`config.mk`:
```
export PLATFORM = ihp-sg13g2
export DESIGN_NAME = pipeline_hs
export DESIGN_NICKNAME = d
export VERILOG_FILES = /design/src/rtl/pipeline_hs.sv
export SDC_FILE = /design/constraint.sdc
export NUM_CORES = 1
export LEC_CHECK = 0
export ABC_AREA = 1
export ABC_CLOCK_PERIOD_IN_PS = 2800
export BUFFER_PORTS_ARGS = -buffer_cell sg13g2_buf_2
export CORE_AREA = 17 17 235 238
export DETAILED_ROUTE_END_ITERATION = 6
export DIE_AREA = 0 0 252 255
export PLACE_DENSITY_LB_ADDON = 0.05
export SLEW_MARGIN = 20
export SYNTH_ARGS = -nofsm -noshare
export SYNTH_HDL_FRONTEND = slang
export SYNTH_SLANG_ARGS = --single-unit
```
`constraint.sdc`:
```
create_clock -name clk -period 2.8 [get_ports clk]
set_input_delay 0 -clock clk [delete_from_list [all_inputs] [get_ports clk]]
set_output_delay 0 -clock clk [all_outputs]
set_load 0.01 [all_outputs]
```
`src/rtl/pipeline_hs.sv`:
```
// pipeline_hs: 3-stage valid/ready pipeline computing F = (A+B+C-D)*D with a tag.
// Optional PIPELINE_HS_SAT_EN clamps F to [0, 2^N-1] and adds the f_sat flag.
module pipeline_hs #(
  parameter int N = 10,
  parameter int TAG_W = 4,
  localparam int OW = 2*N+3
) (
  input  logic             clk,
  input  logic             rst,
  input  logic             in_valid,
  output logic             in_ready,
  input  logic [N-1:0]     a,
  input  logic [N-1:0]     b,
  input  logic [N-1:0]     c,
  input  logic [N-1:0]     d,
  input  logic [TAG_W-1:0] in_tag,
  output logic             out_valid,
  input  logic             out_ready,
  output logic [OW-1:0]    f,
  output logic [TAG_W-1:0] out_tag,
`ifdef PIPELINE_HS_SAT_EN
  output logic             f_sat,
`endif
  output logic             busy
);

  typedef struct packed {
    logic [N:0]       p;
    logic [N+1:0]     q;
    logic [N-1:0]     d;
    logic [TAG_W-1:0] tag;
  } s1_t;

  typedef struct packed {
    logic [N+2:0]     s;
    logic [N-1:0]     d;
    logic [TAG_W-1:0] tag;
  } s2_t;

  logic v1, v2, v3;
  logic r1, r2, r3;
  s1_t  s1, s1_n;
  s2_t  s2, s2_n;

  logic [OW-1:0] s_ext;
  logic [OW-1:0] d_ext;
  logic [OW-1:0] prod;
  logic [OW-1:0] f_n;

  assign r3 = !v3 | out_ready;
  assign r2 = !v2 | r3;
  assign r1 = !v1 | r2;

  assign in_ready  = r1;
  assign out_valid = v3;
  assign busy      = v1 | v2 | v3;

  always_comb begin
    s1_n.p   = {1'b0, a} + {1'b0, b};
    s1_n.q   = {2'b00, c} - {2'b00, d};
    s1_n.d   = d;
    s1_n.tag = in_tag;
  end

  // q is signed: sign-extend it, zero-extend the unsigned p
  always_comb begin
    s2_n.s   = {2'b00, s1.p} + {s1.q[N+1], s1.q};
    s2_n.d   = s1.d;
    s2_n.tag = s1.tag;
  end

  // Product range fits OW signed bits, so an OW-wide multiply is exact
  assign s_ext = {{N{s2.s[N+2]}}, s2.s};
  assign d_ext = {{(OW-N){1'b0}}, s2.d};
  assign prod  = OW'($signed(s_ext) * $signed(d_ext));

`ifdef PIPELINE_HS_SAT_EN
  logic sat_n;

  always_comb begin
    f_n   = prod;
    sat_n = 1'b0;
    if (prod[OW-1]) begin
      f_n   = '0;
      sat_n = 1'b1;
    end else if (|prod[OW-2:N]) begin
      f_n   = {{(OW-N){1'b0}}, {N{1'b1}}};
      sat_n = 1'b1;
    end
  end

  always_ff @(posedge clk or posedge rst) begin
    if (rst) begin
      f_sat <= 1'b0;
    end else if (r3 && v2) begin
      f_sat <= sat_n;
    end
  end
`else
  assign f_n = prod;
`endif

  always_ff @(posedge clk or posedge rst) begin
    if (rst) begin
      v1 <= 1'b0;
      s1 <= '0;
    end else if (r1) begin
      v1 <= in_valid;
      if (in_valid) s1 <= s1_n;
    end
  end

  always_ff @(posedge clk or posedge rst) begin
    if (rst) begin
      v2 <= 1'b0;
      s2 <= '0;
    end else if (r2) begin
      v2 <= v1;
      if (v1) s2 <= s2_n;
    end
  end

  always_ff @(posedge clk or posedge rst) begin
    if (rst) begin
      v3      <= 1'b0;
      f       <= '0;
      out_tag <= '0;
    end else if (r3) begin
      v3 <= v2;
      if (v2) begin
        f       <= f_n;
        out_tag <= s2.tag;
      end
    end
  end

endmodule

```
* Word level (Yosys, flattened, before mapping)
Cells that the tools add are included.
W data, S select, Z words.
** Operators by class
- $add $sub $neg :: 3
- $mul :: 1
- Bitwise operators :: 5
- Reduce and logical (&&, ||, !) cells :: 6
** Operators by type and width (number)
- $mul A13 B11 Y23 :: 1
- $add A12 B11 Y13 :: 1
- $add A10 B10 Y11 :: 1
- $sub A10 B10 Y11 :: 1
- $reduce_and A2 Y1 :: 3
- $or A1 B1 Y1 :: 5
- $logic_not A1 Y1 :: 3
** Storage, ports and cells
- Register bits :: 93
- Input port bits :: 48
- Output and inout port bits :: 30
- Logic and storage cells :: 27

* Logic depth before layout (Yosys ltp)
Gate-level depths: netlist of run 1.
- Word-level depth :: 5
- Gate-level depth with buffers :: 42
- Mapped depth without buffers :: 41

* Worst setup path after synthesis of run 1
Ideal clock, no wire load.
- Path type :: reg2reg
- From :: reg s2, in the netlist d_ext[3]
- To :: reg f[20]
- Library setup time :: 0.117 ns
- Arrival :: 2.596 ns
- Data required time :: 2.683 ns
- Slack :: 0.087 ns
- Cell stages (with the launch flop) :: 30
- Buffers on the path :: 2
- Clock period less this slack :: 2.713 ns
- Path through :: dfrbpq_1 > buf_16 > buf_16 > nand2_1 > xor2_1 > xor2_1 > xor2_1 > xnor2_1 > xor2_1 > xor2_1 > xor2_1 > nand2_1 > nor2b_1 > xnor2_1 > xor2_1 > nand2_2 > nand2_2 > o21ai_1 > nor2_2 > nand2_1 > nand2_2 > nand3_1 > nand2_2 > nand2_2 > nand2_2 > nand2_2 > nand2_1 > nand2_1 > nand3_1 > nand2_2
** On the way
- Longest elaborated chain between the ends :: 1
** RTL lines
- start, declared :: line 43 : s2_t s2, s2_n;
- start signal, assigned :: line 119 : if (v1) s2 <= s2_n;
- $mul A13 B11 Y23 :: line 75 : assign prod = OW'($signed(s_ext) * $signed(d_ext));
- end signal, assigned :: line 131 : f <= f_n;
- end, declared :: line 19 : output logic [OW-1:0] f,
Every way passes these cells.
A chain may end at the register's enable or synchronous reset.

* Final worst setup path of run 1
Ends and elaborated chain as after synthesis.

==> results of run 1 <==
-- worst min-delay path, stage by stage --
cell and delay, ps:
buf_2 60, nor2_1 70, nor3_1 60, o21ai_1 40, o21ai_1 40
-- per-layer routing --
metal	wire, µm	vias up	GRT usage
Metal1	-	5719	-
Metal5	0	-	0
Metal3	16200	54	0.129
Metal4	416	0	0.000407
Metal2	17400	4134	0.156
-- state kept, by name (all words and copies together), names as in the netlist --
signal,cells
s1,36
f,23
s2,17
d_ext,10
out_tag,4
out_valid,1
v1,1
v2,1
-- cell usage after synthesis (2+ instances only) --
cell type,instances
a21oi_1,127
and2_1,40
nand2b_2,2
nor2_1,148
inv_2,4
a22oi_1,6
buf_8,7
mux2_1,11
nand2_1,282
nor2b_1,27
nand3_1,64
buf_1,31
nand3b_1,5
dfrbpq_1,93
inv_1,160
or2_1,9
nor3_1,5
xnor2_1,158
buf_2,8
buf_16,2
xor2_1,117
a21o_1,28
buf_4,5
nand2_2,37
nor2_2,2
o21ai_1,73
nand2b_1,43
-- timing repair --
item | CTS | global route
setup endpoints to repair | 7 | 13
pin swaps | 19 | 97
hold buffers | 34 | 0
setup buffers | 34 | 46
resized for setup | 18 | 78
endpoints found under the hold margin | 30 | 0
-- per-stage QoR --
step | hold WS (ps) | instances
after floorplan | 99.4 | 1496
after global placement | 190 | 1872
after detailed placement | 190 | 1872
after CTS | 2.35 | 1960
after global routing | 17.7 | 1993
final | 13.5 | 1993
-- cells by family (layout without fill, tap and decap cells) --
logic type      Yosys count  after routing
simple gates            665            665
xor+xnor                275            275
compound gates          235            235
buf+inv                 217            714
flops                    93             93
mux                      11             11
-- final cells by class --
type,count,area (µm²)
clock inverters,3,16.3
inverters,164,916
fillers,3000,24100
clock buffers,17,749
multi-input cells,1186,12000
flip-flops and latches,93,4580
repair buffers,530,4520
-- worst max-delay path by stage --
| stage | start | to | slack, ps | cells after the start |
|---|---|---|---|---|
| global placement | s2[17] | f[21] | -140 | 31 |
| floorplan | d_ext[3] | f[20] | 90 | 29 |
| global route | d_ext[3] | f[21] | -390 | 32 |
| detailed placement | s2[18] | f[21] | -220 | 31 |
| CTS | s2[19] | f[21] | -90 | 31 |
| finish | d_ext[3] | f[20] | -90 | 30 |
==> summary.txt, run 1 <==
Critical path
  • CP max stage delay: 210 ps
  • Most used cell, CP: nand2_2
  • Data required, critical path: 2980 ps
  • Top delay family on crit path: XOR/XNOR gates
  • Worst R2R Path Depth: 30
  • Worst r2r src: d_ext[3]
  • CP Launch Type: flip-flop
  • RR Endpoint: f[20]
  • Crit-path max FO: 6
  • WP data arrival: 3080 ps
  • CP max stage cell: dfrbpq_2
  • CP Class: flip-flop to flip-flop
  • R2R Setup Slk: -90 ps
  • CP endpoint kind: flip-flop
  • Bufs and invs on worst path: 2

CTS
  • TritonCTS buffer count: 17
  • CTS tree: built
  • Sink Count: 93
  • Bufs on Longest Clock Path: 2
  • Number of H-tree levels: 4
  • Worst-path clk slew: 30 ps
  • Root buf cell: buf_8
  • Clk Latency, worst-skew pair: 300 ps

Yosys
  • Synth warn: 1
  • Mux contribution to synthesized area: 0.0112
  • Simple logic cell fraction of the synthesized area: 0.300
  • Mapped Cells: 1496
  • Synth Register Bits: 93
  • Synth Flop Type: dfrbpq_1
  • Largest family of logic cells by synthesized area: simple AND/OR/NAND/NOR gates
  • Register area share after synthesis: 0.255
  • Synthesized area: 17900 µm²
  • Post-synthesis xor/xnor area fraction: 0.223
  • Syn_area_per_cell: 12.0 µm²
  • Compound-cell area share of the yosys netlist: 0.126
  • Largest cells by area after synthesis: dfrbpq_1, xnor2_1, nand2_1
  • Netlist cell types: 29
  • Area fraction of the dominant cell type after synthesis: 0.255
  • Syn nets: 1544
  • Synth area leader: dfrbpq_1

Floorplan
  • Initial Utilization: 0.382
  • Core area: 46800 µm²
  • FP Rows: 57
  • Die height: 255 µm
  • Die area: 64300 µm²
  • Die width: 252 µm
  • Tapcells: 0
  • # IOs: 78

Timing
  • Final setup fails: 6
  • Max-fanout violation count: 1
  • Fin crit period: 2890 ps
  • Final Skew: 5.28 ps
  • Slew Limit Fails: 0
  • Slew HR: 0.868
  • Unrepaired setup endpoints after global routing: true
  • Tcrit/Tclk final: 1.03
  • Max Clk Rate: 345 MHz
  • Sum Neg Setup Slack: -344 ps
  • Final worst slack: -94.8 ps
  • Fin. Hold Viols: 0
  • Slew @ Worst Pin: 330 ps

Global route
  • GRT Overall Usage: 0.0707
  • Total congestion overflow: 0
  • Largest net degree at the start of global routing: 17
  • Vias in the first global route: 10200
  • First-pass GRT wire length: 55900 µm
  • Initial antenna violation count: 0

Cells and area
  • Area growth from synthesis to layout: 27.4%
  • Most frequent cells in the layout: buf_1, nand2_1, xnor2_1
  • Ratio of cells with drive above 1 in the final layout: 0.124
  • ANT cells: 0
  • Final instance area: 22800 µm²
  • Nets: 2040
  • Fin util: 0.486
  • Most common cell after layout, fill and taps aside: buf_1

Worst hold path
  • Hold path start: b[9]
  • Min-Delay Path Class: primary input to flip-flop
  • Hold Path Cell Cnt: 5
  • Min-Delay Endpoint: s1[36]

Placed design
  • Gpl congestion: 0.512
  • Pre-CTS setup slack: -218 ps
  • DP HPWL: 27400 µm
  • Buffers added on ports: 77
  • Cell Area, Placed: 20600 µm²

Run status
  • Status: finished, violations left
  • Failing checks: max-fanout violations, negative setup slack

Routing
  • Wire length per cell: 17.0 µm
  • Initial DRT Pass Iterations: 4
  • WL final: 33900 µm
  • Drt via density: 4.97
  • DRC violations left: 0
  • DRT antenna net count: 0
  • DRT iter0 DRCs: 322
  • Vias post-DR: 9907

Job
  • MaxCap Viol Count: 0
Power of run 1 is left out: the tool's default activity adds up to more than one toggle a clock period on the data nets, which glitch-free logic cannot reach.
==> run 2: changes to the inputs <==
- CORE_AREA: 17 17 235 238 -> 17 17 208 211
- DIE_AREA: 0 0 252 255 -> 0 0 225 228
==> run 2 against run 1 <==
- the run still ends with max-fanout violations, negative setup slack unresolved
- wire length shrank 5.2%
- final area is 3.7% lower
- clock-buffer cell count unchanged
- via count is 2.4% lower
- cell count decreased by 4.3%
- die area shrank 20%
- fmax rose by 0.11%
- first-iteration DRC count rose by 12%
- register-to-register slack is essentially flat
==> summary.txt, run 2 (synthesized netlist as in run 1, its figures left out) <==
Timing
  • Slew HR: 0.883
  • Sum Neg Setup Slack: -231 ps
  • Tcrit/Tclk final: 1.03
  • Final setup fails: 4
  • Fin. Hold Viols: 0
  • Final Skew: 9.17 ps
  • Unrepaired setup endpoints after global routing: true
  • Slew @ Worst Pin: 292 ps
  • Max-fanout violation count: 1
  • Max Clk Rate: 346 MHz
  • Hold Slack: 32.2 ps
  • Final worst slack: -91.6 ps
  • Slew Limit Fails: 0
  • Fin crit period: 2890 ps

Cells and area
  • Nets: 1954
  • Area growth from synthesis to layout: 22.7%
  • Fin util: 0.609
  • Number of flip-flops in the largest register: 36
  • Fill count: 2080
  • Ratio of cells with drive above 1 in the final layout: 0.100
  • Largest registers: s1 (36), f (23), s2 (17)
  • Largest reg by FF count: s1
  • Most frequent cells in the layout: buf_1, nand2_1, inv_1
  • Most common cell after layout, fill and taps aside: buf_1
  • ANT cells: 0

Worst hold path
  • Min-Delay Path Class: primary input to flip-flop

Global route
  • Initial antenna violation count: 0
  • First-pass GRT wire length: 53200 µm
  • Grt Metal4 use: 0
  • Largest net degree at the start of global routing: 17
  • GRT Overall Usage: 0.0843
  • Total congestion overflow: 0
  • Most Crowded Layer GR: Metal2
  • Metal3 Usage GRT: 0.144
  • Vias in the first global route: 9757
  • Grt Metal2 use: 0.200

Critical path
  • R2R Setup Slk: -90 ps
  • Data required, critical path: 2980 ps
  • CP max stage cell: dfrbpq_2
  • CP Class: flip-flop to flip-flop
  • Most used cell, CP: nand2_2
  • WP data arrival: 3070 ps
  • Crit-path max FO: 4
  • CP endpoint kind: flip-flop
  • CP Launch Type: flip-flop
  • CP max stage delay: 210 ps

CTS
  • Worst-path clk slew: 30 ps
  • CTS tree: built
  • Clk Latency, worst-skew pair: 300 ps
  • TritonCTS buffer count: 17
  • Sink Count: 93
  • Number of H-tree levels: 4
  • Root buf cell: buf_8
  • Bufs on Longest Clock Path: 2

Job
  • MaxCap Viol Count: 0

Routing
  • Vias post-DR: 9669
  • WL final: 32200 µm
  • DRC violations left: 0
  • DRT antenna net count: 0
  • DRT iter0 DRCs: 362
  • Drt via density: 5.07
  • Wire length per cell: 16.9 µm
  • Initial DRT Pass Iterations: 4

Run status
  • Failing checks: max-fanout violations, negative setup slack
  • Status: finished, violations left

Floorplan
  • Core area: 36000 µm²
  • Initial Utilization: 0.496
  • FP Rows: 50
  • Die width: 225 µm
  • Tapcells: 0
  • Die area: 51300 µm²
  • Die height: 228 µm
  • # IOs: 78

Placed design
  • Buffers added on ports: 77
  • Gpl congestion: 0.522
  • Pre-CTS setup slack: -152 ps
  • DP HPWL: 25900 µm
-- run 2: timing repair --
action | in CTS | in global routing
endpoints found under the hold margin | 28 | 0
resized for setup | 20 | 11
setup buffers | 35 | 13
hold buffers | 34 | 0
setup endpoints to repair | 7 | 11
pin swaps | 47 | 18
-- run 2: layout make-up --
type | instances | area [µm²] | share of cell area
Clock buffer | 17 | 749 | 0.0342
Clock inverter | 3 | 16.3 | 0.000744
Inverter | 164 | 907 | 0.0414
Multi-Input combinational cell | 1186 | 11800 | 0.540
Timing Repair Buffer | 444 | 3850 | 0.176
Sequential cell | 93 | 4570 | 0.208
-- run 2: critical path: cells and delay by family (launching register included) --
family | cells | cell delay, ps
xor+xnor | 8 | 1260
flops | 1 | 210
compound gates | 2 | 180
simple gates | 18 | 1030
buf+inv | 2 | 110
-- run 2: final timing paths --
kind                         from  cells after the start  endpoint
setup / recovery           s2[17]                     30     f[21]
setup reg to reg           s2[17]                     30     f[21]
min in group asynchronous     rst                      2     s1[1]
max in group asynchronous     rst                      4     f[16]
hold reg to reg             s1[0]                      2     s2[0]
hold / removal               c[7]                      5    s1[21]
-- run 2: layer usage --
layer	wire (µm)	vias up
Metal1	-	5553
Metal2	17100	4011
Metal3	14400	105
Metal4	661	0
Metal5	0	-
-- run 2: per-stage QoR --
| step | area (µm²) | instances |
|---|---|---|
| finish | 21900 | 1907 |
| global route | 21900 | 1907 |
| global placement | 20200 | 1806 |
| floorplan | 17900 | 1496 |
| CTS | 21800 | 1895 |
| detailed placement | 20200 | 1806 |
Power of run 2 is left out for the same reason.
==> run 3: changes to the inputs <==
- GPL_TIMING_DRIVEN: not set -> 0
- PLACE_DENSITY_LB_ADDON: 0.05 -> 0.2
- SETUP_SLACK_MARGIN: not set -> 0.5
==> run 3 against run 2 <==
- the run still ends with max-fanout violations, negative setup slack unresolved
- sequential share of layout area hardly changed
- clock skew rose by 2.0 ps
- critical endpoint is now f[10]
- via count up 2.9%
- die area is the same
- critical path type unchanged
- critical path depth increased by 1
- core utilization about the same
- flip-flop and latch count unchanged
==> summary.txt, run 3 (synthesized netlist as in run 1, its figures left out) <==
Global route
  • Initial antenna violation count: 0
  • GRT Overall Usage: 0.0944
  • Vias in the first global route: 9708
  • First-pass GRT wire length: 57700 µm
  • Total congestion overflow: 0
  • Largest net degree at the start of global routing: 17

CTS
  • TritonCTS buffer count: 17
  • Clk Latency, worst-skew pair: 300 ps
  • Sink Count: 93
  • CTS tree: built
  • Number of H-tree levels: 4
  • Worst-path clk slew: 30 ps
  • Bufs on Longest Clock Path: 2
  • Root buf cell: buf_8

Timing
  • Sum Neg Setup Slack: -2600 ps
  • Final Skew: 11.2 ps
  • Tcrit/Tclk final: 1.12
  • Fin crit period: 3130 ps
  • Slew Limit Fails: 0
  • Max Clk Rate: 319 MHz
  • Final worst slack: -330 ps
  • Fin. Hold Viols: 0
  • Unrepaired setup endpoints after global routing: true
  • Final setup fails: 12
  • Max-fanout violation count: 1
  • Slew HR: 0.888
  • Slew @ Worst Pin: 280 ps

Job
  • MaxCap Viol Count: 0

Floorplan
  • Die width: 225 µm
  • Die area: 51300 µm²
  • Initial Utilization: 0.496
  • # IOs: 78
  • Die height: 228 µm
  • FP Rows: 50
  • Core area: 36000 µm²
  • Tapcells: 0

Critical path
  • CP max stage cell: dfrbpq_1
  • Setup crit start: s2[16]
  • Most used cell, CP: buf_1
  • Crit-path max FO: 8
  • Data required, critical path: 2980 ps
  • CP Launch Type: flip-flop
  • Worst R2R Path Depth: 31
  • WP data arrival: 3310 ps
  • CP endpoint kind: flip-flop
  • Worst r2r src: s2[16]
  • R2R Setup Slk: -330 ps
  • CP max stage delay: 220 ps
  • CP Capture Point: f[10]
  • CP Class: flip-flop to flip-flop
  • RR Endpoint: f[10]

Placed design
  • DP HPWL: 28500 µm
  • Buffers added on ports: 77
  • Pre-CTS setup slack: -577 ps
  • Gpl congestion: 0.532

Cells and area
  • Largest reg by FF count: s1
  • Area growth from synthesis to layout: 22.8%
  • Most common cell after layout, fill and taps aside: nand2_1
  • ANT cells: 0
  • Most frequent cells in the layout: nand2_1, buf_1, xnor2_1
  • Number of flip-flops in the largest register: 36
  • Ratio of cells with drive above 1 in the final layout: 0.143
  • Nets: 1868
  • Fin util: 0.609
  • Largest registers: s1 (36), f (23), s2 (17)

Routing
  • WL final: 36600 µm
  • Drt via density: 5.46
  • DRT antenna net count: 0
  • Wire length per cell: 20.1 µm
  • Vias post-DR: 9945
  • DRC violations left: 0
  • DRT iter0 DRCs: 510
  • Initial DRT Pass Iterations: 4

Run status
  • Failing checks: max-fanout violations, negative setup slack
  • Status: finished, violations left

Worst hold path
  • Min-Delay Path Class: primary input to flip-flop
  • Hold path start: b[2]
-- run 3: cell types whose count changed in the layout (fill, tap and decap cells not counted), moves of 6 or more --
cell,previous run,this run
a21oi_1,125,118
nand2_2,45,63
a21oi_2,2,9
buf_1,304,186
buf_8,9,26
buf_4,2,18
nand2_1,274,256
nor2_2,3,9
nor2_1,147,141
-- run 3: metrics by stage --
stage / hold slack, ps / instance area, µm² / cells
4_1_cts: 1.27 / 21400 / 1780
3_5_place_dp: 191 / 19100 / 1634
5_1_grt: 1.31 / 21900 / 1821
2_1_floorplan: 99.4 / 18000 / 1496
3_3_place_gp: 189 / 18700 / 1573
6_report: 18.3 / 21900 / 1821
-- run 3: repair_timing --
item	in CTS	in global routing
gates resized for setup	74	50
hold buffers	26	3
endpoints found under the hold margin	28	3
setup buffers	100	38
pin swaps	65	81
setup endpoints to repair	15	18
-- run 3: layout make-up --
class	instances	area (µm²)
Buffer	53	755
Clock buffer	17	749
Clock inverter	3	16.3
Fill cell	2037	14100
Inverter	164	911
Multi-Input combinational cell	1186	12000
Sequential cell	93	4560
Timing Repair Buffer	305	2970
-- run 3: routing by layer --
layer / track usage / share of wire / routed length [µm] / vias to the layer above
Metal1: - / - / - / 5391
Metal2: 0.236 / 0.52 / 19100 / 4340
Metal3: 0.151 / 0.44 / 16100 / 214
Metal4: 0 / 0.038 / 1400 / 0
Metal5: 0 / 0 / 0 / -
-- run 3: how the worst min path moves through the flow --
stage / depth (start not counted) / slack [ps] / endpoint
floorplan: 2 / 100 / s1[13]
global route: 4 / 1 / s1[28]
finish: 4 / 20 / s1[29]
global placement: 2 / 190 / s1[2]
detailed placement: 3 / 190 / s1[13]
CTS: 4 / 1 / s1[29]
-- run 3: worst max-delay path: cells and delay by family, from the launching register on --
kind                      cells  cell delay, ps
AOI/OAI and AO/OA             1              60
buffers and inverters        16            1140
and+or+nand+nor               5             340
DFF                           1             220
xor gates and xnor gates      9            1220
Power of run 3 is left out for the same reason.
